### config.mk
export PLATFORM = asap7
export DESIGN_NAME = gvp_stream_packer
export DESIGN_NICKNAME = d
export VERILOG_FILES = /design/src/rtl/gvp_pack_pkg.sv /design/src/rtl/gvp_frame_fifo.sv /design/src/rtl/gvp_stream_packer.sv
export SDC_FILE = /design/constraint.sdc
export NUM_CORES = 2
export LEC_CHECK = 0
export BUFFER_PORTS_ARGS = -buffer_cell BUFx4_ASAP7_75t_R
export CAP_MARGIN = 0
export CORE_MARGIN = 0.5
export CORE_UTILIZATION = 57
export CORNER = TC
export DETAILED_ROUTE_END_ITERATION = 16
export HOLD_SLACK_MARGIN = 10.0
export PLACE_DENSITY_LB_ADDON = 0.3
export SYNTH_ARGS = -nofsm -noshare
export SYNTH_HDL_FRONTEND = slang
export SYNTH_SLANG_ARGS = --single-unit
### constraint.sdc
# times in ps, capacitances in fF
create_clock -name a_clk -period 1324 [get_ports a_clk]
set_input_delay 132.4 -clock a_clk [delete_from_list [all_inputs] [get_ports a_clk]]
set_output_delay 132.4 -clock a_clk [all_outputs]
set_load 1 [all_outputs]
### src/rtl/gvp_pack_pkg.sv
// gvp_pack_pkg
//   Shared definitions for the GVP stream packer: store codes, frame tags,
//   frame size limit, the queued frame entry type and a tag lookup helper.
//   Build option: GVP_PACK_TIME_EN (consumed by gvp_stream_packer) adds the
//   time lo/hi words to data frames.
package gvp_pack_pkg;

  typedef enum logic [1:0] {
    STORE_NONE = 2'd0,
    STORE_DATA = 2'd1,
    STORE_HDR  = 2'd2,
    STORE_END  = 2'd3
  } store_e;

  localparam logic [3:0] TAG_HDR  = 4'h1;
  localparam logic [3:0] TAG_DATA = 4'h2;
  localparam logic [3:0] TAG_END  = 4'hF;

  localparam int MAX_FRAME_WORDS = 8;

  // One queued frame: up to eight words, a word count of 1..8 and a flag
  // marking the end-mark frame (drives tlast on its final word).
  typedef struct packed {
    logic [MAX_FRAME_WORDS-1:0][31:0] words;
    logic [3:0]                       count;
    logic                             last;
  } frame_t;

  function automatic logic [3:0] store_tag(input logic [1:0] code);
    case (code)
      STORE_HDR: store_tag = TAG_HDR;
      STORE_END: store_tag = TAG_END;
      default:   store_tag = TAG_DATA;
    endcase
  endfunction

endpackage

### src/rtl/gvp_frame_fifo.sv
// gvp_frame_fifo
//   Single-clock FIFO of whole frame entries with a show-ahead head.
//   Ports:
//     a_clk, a_resetn   clock, asynchronous active-low reset
//     wr_en, wr_data    push a frame (accepted when not full, or when a
//                       release happens in the same cycle)
//     rd_en             release the head entry
//     head, head_next   oldest entry and the one behind it
//     full, empty       occupancy == depth / occupancy == 0
//     almost_full       occupancy >= depth-1
//     occupancy         number of stored entries (0..depth)
module gvp_frame_fifo
  import gvp_pack_pkg::*;
#(
  parameter int AW = 3
) (
  input  logic        a_clk,
  input  logic        a_resetn,
  input  logic        wr_en,
  input  frame_t      wr_data,
  input  logic        rd_en,
  output frame_t      head,
  output frame_t      head_next,
  output logic        full,
  output logic        empty,
  output logic        almost_full,
  output logic [AW:0] occupancy
);

  localparam int DEPTH = 2**AW;

  frame_t        mem [DEPTH];
  logic [AW-1:0] wr_ptr;
  logic [AW-1:0] rd_ptr;
  logic [AW-1:0] rd_ptr_nxt;
  logic          do_wr;
  logic          do_rd;

  assign rd_ptr_nxt = rd_ptr + AW'(1);
  assign do_rd      = rd_en && !empty;
  // When full, a write in the same cycle as a release reuses the freed slot.
  assign do_wr      = wr_en && (!full || do_rd);

  assign full        = (occupancy == (AW+1)'(DEPTH));
  assign empty       = (occupancy == '0);
  assign almost_full = (occupancy >= (AW+1)'(DEPTH - 1));
  assign head        = mem[rd_ptr];
  assign head_next   = mem[rd_ptr_nxt];

  always_ff @(posedge a_clk) begin
    if (do_wr) begin
      mem[wr_ptr] <= wr_data;
    end
  end

  always_ff @(posedge a_clk or negedge a_resetn) begin
    if (!a_resetn) begin
      wr_ptr    <= '0;
      rd_ptr    <= '0;
      occupancy <= '0;
    end else begin
      if (do_wr) begin
        wr_ptr <= wr_ptr + AW'(1);
      end
      if (do_rd) begin
        rd_ptr <= rd_ptr_nxt;
      end
      occupancy <= occupancy + {{AW{1'b0}}, do_wr} - {{AW{1'b0}}, do_rd};
    end
  end

endmodule

### src/rtl/gvp_stream_packer.sv
// gvp_stream_packer
//   Captures GVP store events (header, data point, end mark) into tagged
//   frames, queues whole frames and streams them as 32-bit AXI-Stream words.
//   Build option: GVP_PACK_TIME_EN -- data frames carry time lo/hi words.
//   Ports:
//     a_clk, a_resetn        clock, asynchronous active-low reset
//     store_data             0 none, 1 data, 2 header, 3 end mark
//     options                [15:0] into tag word, [NUM_CH-1:0] channel mask
//     index, gvp_time        point index, 48-bit run time
//     ch_x/ch_y/ch_z/ch_u    channel values (ascending mask bit order)
//     M_AXIS_*               registered AXI-Stream master
//     stall                  registered, high when at most one slot is free
//     overflow_count         dropped frames, saturating
//     frame_seq              sequence number of the next captured frame
//
//   Serialiser states
//     state   | meaning
//     ST_IDLE | no frame on the output, waiting for a queued frame
//     ST_SEND | presenting word[ptr] of the head frame
module gvp_stream_packer
  import gvp_pack_pkg::*;
#(
  parameter int FIFO_AW = 3,
  parameter int NUM_CH  = 4
) (
  input  logic        a_clk,
  input  logic        a_resetn,
  input  logic [1:0]  store_data,
  input  logic [31:0] options,
  input  logic [31:0] index,
  input  logic [47:0] gvp_time,
  input  logic [31:0] ch_x,
  input  logic [31:0] ch_y,
  input  logic [31:0] ch_z,
  input  logic [31:0] ch_u,
  output logic [31:0] M_AXIS_tdata,
  output logic        M_AXIS_tvalid,
  input  logic        M_AXIS_tready,
  output logic        M_AXIS_tlast,
  output logic        stall,
  output logic [15:0] overflow_count,
  output logic [11:0] frame_seq
);

  typedef enum logic {ST_IDLE, ST_SEND} state_e;

  logic [1:0]       prev_store;
  logic [31:0]      prev_index;
  logic             trigger;
  logic             accept;
  logic [3:0][31:0] ch_vec;
  frame_t           cap;
  logic [3:0]       n;
  logic             unused_opts;

  frame_t           head;
  frame_t           head_next;
  frame_t           src;
  logic             fifo_full;
  logic             fifo_empty;
  logic             fifo_afull;
  logic [FIFO_AW:0] fifo_occ;

  state_e           state;
  logic [3:0]       ptr;
  logic [3:0]       ptr_nxt;
  logic [3:0]       cur_count;
  logic             cur_last;
  logic             fire;
  logic             word_last;
  logic             release_frame;
  logic             load_now;

  assign unused_opts = ^options[31:16];
  assign ch_vec      = {ch_u, ch_z, ch_y, ch_x};

  // Level-held store codes from the decimated GVP only count once per
  // change of code or index.
  assign trigger = (store_data != STORE_NONE) &&
                   ((store_data != prev_store) || (index != prev_index));

  always_comb begin
    cap          = '0;
    cap.words[0] = {store_tag(store_data), frame_seq, options[15:0]};
    n            = 4'd1;
    if (store_data == STORE_HDR || store_data == STORE_END) begin
      cap.words[1] = index;
      cap.words[2] = gvp_time[31:0];
      cap.words[3] = {16'h0, gvp_time[47:32]};
      n            = 4'd4;
    end
`ifdef GVP_PACK_TIME_EN
    else begin
      cap.words[1] = gvp_time[31:0];
      cap.words[2] = {16'h0, gvp_time[47:32]};
      n            = 4'd3;
    end
`endif
    if (store_data != STORE_END) begin
      for (int c = 0; c < NUM_CH; c++) begin
        if (options[c]) begin
          cap.words[n[2:0]] = ch_vec[c];
          n                 = n + 4'd1;
        end
      end
    end
    cap.count = n;
    cap.last  = (store_data == STORE_END);
  end

  // The head entry stays in the FIFO until its last word is accepted, so the
  // frame on the wire still occupies a slot for full/stall purposes.
  assign fire          = M_AXIS_tvalid && M_AXIS_tready;
  assign ptr_nxt       = ptr + 4'd1;
  assign word_last     = (ptr_nxt == cur_count);
  assign release_frame = (state == ST_SEND) && fire && word_last;
  assign load_now      = ((state == ST_IDLE) && !fifo_empty) ||
                         (release_frame && (fifo_occ >= (FIFO_AW+1)'(2)));
  assign src           = (state == ST_SEND && word_last) ? head_next : head;
  assign accept        = trigger && (!fifo_full || release_frame);

  gvp_frame_fifo #(
    .AW (FIFO_AW)
  ) u_fifo (
    .a_clk       (a_clk),
    .a_resetn    (a_resetn),
    .wr_en       (accept),
    .wr_data     (cap),
    .rd_en       (release_frame),
    .head        (head),
    .head_next   (head_next),
    .full        (fifo_full),
    .empty       (fifo_empty),
    .almost_full (fifo_afull),
    .occupancy   (fifo_occ)
  );

  always_ff @(posedge a_clk or negedge a_resetn) begin
    if (!a_resetn) begin
      prev_store     <= 2'd0;
      prev_index     <= 32'd0;
      frame_seq      <= 12'd0;
      overflow_count <= 16'd0;
      stall          <= 1'b0;
    end else begin
      prev_store <= store_data;
      prev_index <= index;
      stall      <= fifo_afull;
      if (trigger) begin
        if (accept) begin
          frame_seq <= frame_seq + 12'd1;
        end else if (overflow_count != 16'hFFFF) begin
          overflow_count <= overflow_count + 16'd1;
        end
      end
    end
  end

  always_ff @(posedge a_clk or negedge a_resetn) begin
    if (!a_resetn) begin
      state         <= ST_IDLE;
      ptr           <= 4'd0;
      cur_count     <= 4'd0;
      cur_last      <= 1'b0;
      M_AXIS_tdata  <= 32'd0;
      M_AXIS_tvalid <= 1'b0;
      M_AXIS_tlast  <= 1'b0;
    end else begin
      if (load_now) begin
        state         <= ST_SEND;
        ptr           <= 4'd0;
        cur_count     <= src.count;
        cur_last      <= src.last;
        M_AXIS_tdata  <= src.words[0];
        M_AXIS_tvalid <= 1'b1;
        M_AXIS_tlast  <= src.last && (src.count == 4'd1);
      end else if (state == ST_SEND && fire) begin
        if (word_last) begin
          state         <= ST_IDLE;
          M_AXIS_tvalid <= 1'b0;
          M_AXIS_tlast  <= 1'b0;
        end else begin
          ptr          <= ptr_nxt;
          M_AXIS_tdata <= src.words[ptr_nxt[2:0]];
          M_AXIS_tlast <= cur_last && ((ptr_nxt + 4'd1) == cur_count);
        end
      end
    end
  end

endmodule

==> summary.txt <==
Die
  • FP Rows: approximately 210
  • Top Ports: 308
  • Vertical die dimension: 57.4 um
  • Die Area: roughly 0.0033 mm2
  • Core Area: 0.00316 mm2
  • Starting Density: 57.3%
  • Die width: 57.4 um

STA
  • Setup Skew: 18.3 ps
  • RSZ-0062 raised after global routing: false
  • Worst slew pin tran: approximately 410 ps
  • Final Slew Violations: 142
  • Final Worst Setup Slack: ~500 ps
  • Setup violation total in the final timing report: 0
  • Achievable Freq: around 1.2 GHz
  • Post-route clock period utilization: between 60% and 70%
  • Endpoints failing hold: 0
  • Fin crit period: 835 ps
  • Setup_tns: 0 ps
  • Max_slew headroom: -28.5%

Job
  • Max-Cap Viols: 0

Clock tree
  • Clock tree from TritonCTS: built
  • Sinks on Clock Net: about 2200
  • Cts bufs inserted: approximately 120
  • Htree depth: 3
  • Clk Latency, worst-skew pair: around 140 ps
  • CTS Root Cell: BUFx16f
  • Resize count post-CTS: 0
  • Hold buffers post-CTS: 66
  • Setup Buffers After CTS: 0
  • CTS max path bufs: 4
  • Clk slew on worst S/H paths: 20 ps

Layout
  • Most frequent cells in the layout: AO21x1 (2212), DFFHQNx1 (2072), NAND2x1 (1240), AND2x2 (1218), NOR2x1 (1065)
  • Finished Cell Area: 0.00186 mm2
  • Non-Filler Instances: between 10000 and 15000
  • Share of layout cells above drive strength 1: 31.4%
  • Utilization after layout: between 50% and 60%
  • Fill count: 15400
  • N_diodes: 0
  • Area grow syn2layout: 2.54%
  • Layout Nets: 14300
  • Commonest non-fill, non-tap cell in the layout: AO21x1

Synthesis
  • Register area share after synthesis: 35.7%
  • Synth warn: 1
  • Share of flip-flops with an asynchronous set or reset: under 10%
  • Post-synthesis cell count: 14700
  • Synth Register Bits: roughly 2200
  • Top_reg_cell synth: DFFHQNx1
  • Post-synth cell types: 50
  • Syn avg cell area: between 0.1 and 0.15 um2
  • Mapped Area: roughly 0.0018 mm2

Routing
  • 1st-pass router iterations: 6
  • DRC Markers: 0
  • First DRT Iteration DRCs: about 4600
  • Routed wire length: 59.2 mm
  • Post-DR wirelength/cell: between 3 and 4 um
  • Total number of vias: between 100k and 150k
  • Post-detailed-route count of antenna-violating nets: 0
  • DR vias/cell: slightly below 10

Power and ir drop
  • PwrDens: 7360 mW/mm2
  • Leak: between 1500 and 2000 nW
  • Peak supply drop: ~3200 uV

Place
  • PortBufs: between 200 and 300
  • Placed cell area: about 0.0018 mm2
  • Placed cells: around 15000
  • Detailed placer's ending HPWL: between 30 and 40 mm
  • GP Congestion: roughly 0.65
  • Pre-CTS setup slack: 532 ps

Global route
  • Largest net degree at the start of global routing: ~160
  • Vias in the first global route: between 100k and 150k
  • Global-route wire length before repair: 81.8 mm
  • Gr ovfl total: 0
  • All-Layer GR Usage: between 20% and 30%

Setup path
  • Worst EP arrival: 939 ps
  • Worst Path Max Fanout: about 160
  • WS Path Type: register to register
  • Crit end category: register
  • Worst endpoint required time: ~1400 ps
  • Startpoint Class: register

Status
  • Failing checks: slew limit
  • Status: complete, but fails checks

Worst hold path
  • Tightest Hold Check Type: primary input to register
[cell type report]
| class | count | area (um2) | share of cell area [%] |
|---|---|---|---|
| multi-input cells | 10300 | 1020 | 54.8 |
| flip-flops and latches | 2188 | 648 | 34.9 |
| repair buffers | 593 | 65.7 | 3.53 |
| clock buffers | 188 | 64.8 | 3.48 |
| inverters | 809 | 35.6 | 1.91 |
| well taps | 626 | 18.3 | 0.982 |
| tie cells | 116 | 5.07 | 0.273 |
| clock inverters | 35 | 3.60 | 0.194 |
[sequential cells by signal, summed over array words and instances, names as in the netlist, 4 cells and up]
register and cells:
u_fifo.occupancy 4, prev_index 32, ptr 4, overflow_count 16, u_fifo.mem 2072, frame_seq 12
cur_count 4, M_AXIS_tdata 32
[final timing paths]
path	start	endpoint	slack (ps)	depth (start not counted)
min in group asynchronous	a_resetn	prev_store[0]	40	2
min	store_data[0]	prev_store[0]	29	2
max reg2reg	u_fifo.rd_ptr[1]	M_AXIS_tdata[14]	489	13
max	u_fifo.rd_ptr[1]	M_AXIS_tdata[14]	489	13
min reg2reg	u_fifo.mem[5][42]	u_fifo.mem[5][42]	51	1
max in group asynchronous	a_resetn	M_AXIS_tdata[24]	1045	4
[power by group]
part / internal [mW] / total, mW / leakage [nW] / switching [mW]
Clock: 1.10 / 1.83 / 107 / 0.735
Combinational: 3.57 / 7.65 / 1050 / 4.07
Sequential: 3.54 / 4.20 / 488 / 0.660
Total: 8.21 / 13.7 / 1650 / 5.47
[Yosys cell counts (42+ instances only)]
library cell / number / area, um2
BUFx6f: 42 / 6.12
AO32x1: 161 / 18.8
OR3x1: 406 / 35.5
AO22x1: 53 / 6.95
NOR2x1: 1065 / 93.2
AND2x2: 1218 / 107
OA21x2: 810 / 82.7
OA211x2: 1053 / 123
OAI22x1: 51 / 7.44
AO221x1: 231 / 33.7
AO21x1: 2213 / 194
DFFHQNx1: 2072 / 604
OR2x2: 214 / 18.7
AND3x1: 317 / 27.7
BUFx3: 150 / 13.1
OA22x2: 46 / 6.71
OAI21x1: 104 / 12.1
NAND2x1: 1240 / 108
AOI22x1: 67 / 9.77
DFFASRHQNx1: 116 / 44.0
XNOR2x2: 57 / 9.14
OA222x2: 67 / 11.7
AO222x2: 93 / 16.3
AOI21x1: 602 / 70.2
INVx1: 809 / 35.4
BUFx2: 1215 / 88.6
[worst max-delay path: stages (launching register included)]
cell and delay (ps):
DFFASRHQNx1 69, BUFx10 63, INVx4 43, BUFx10 45
BUFx3 81, BUFx6f 63, AND2x2 51, OA33x2 37
AO22x1 29, OA211x2 38, OR3x1 40, AO21x1 40
OA211x2 47, AOI221x1 16
[cells by family (layout without fill, tap and decap cells)]
group / Yosys count / count (layout) / share of synthesized area, %
AOI/OAI and AO/OA: 5654 / 5654 / 33.6
xor gates and xnor gates: 64 / 64 / 0.567
adders and majority gates: 2 / 2 / 0.0185
buffers and inverters: 2246 / 1625 / 8.10
DFF: 2188 / 2188 / 35.7
other: 1 / 116 / 0.00241
and+or+nand+nor: 4532 / 4532 / 22.0
[per-layer routing]
metal / GRT usage, % / wire length (um) / up-vias
M7: 0 / 0 / -
M6: 0 / 78 / 0
M5: 5.12 / 2460 / 92
M4: 12.2 / 12900 / 1723
M3: 40.7 / 27200 / 15900
M2: 43.6 / 16600 / 79000
M1: - / - / 49800
[per-stage QoR]
stage | hold slack [ps] | power, mW
finish | 29.2 | 13.7
global route | 24.6 | 13.9
CTS | 11.5 | 13.4
detailed placement | 51.6 | 11.7
global placement | 51.1 | 11.5
floorplan | 50.1 | 10.6
(Power assumes the default switching activity.)
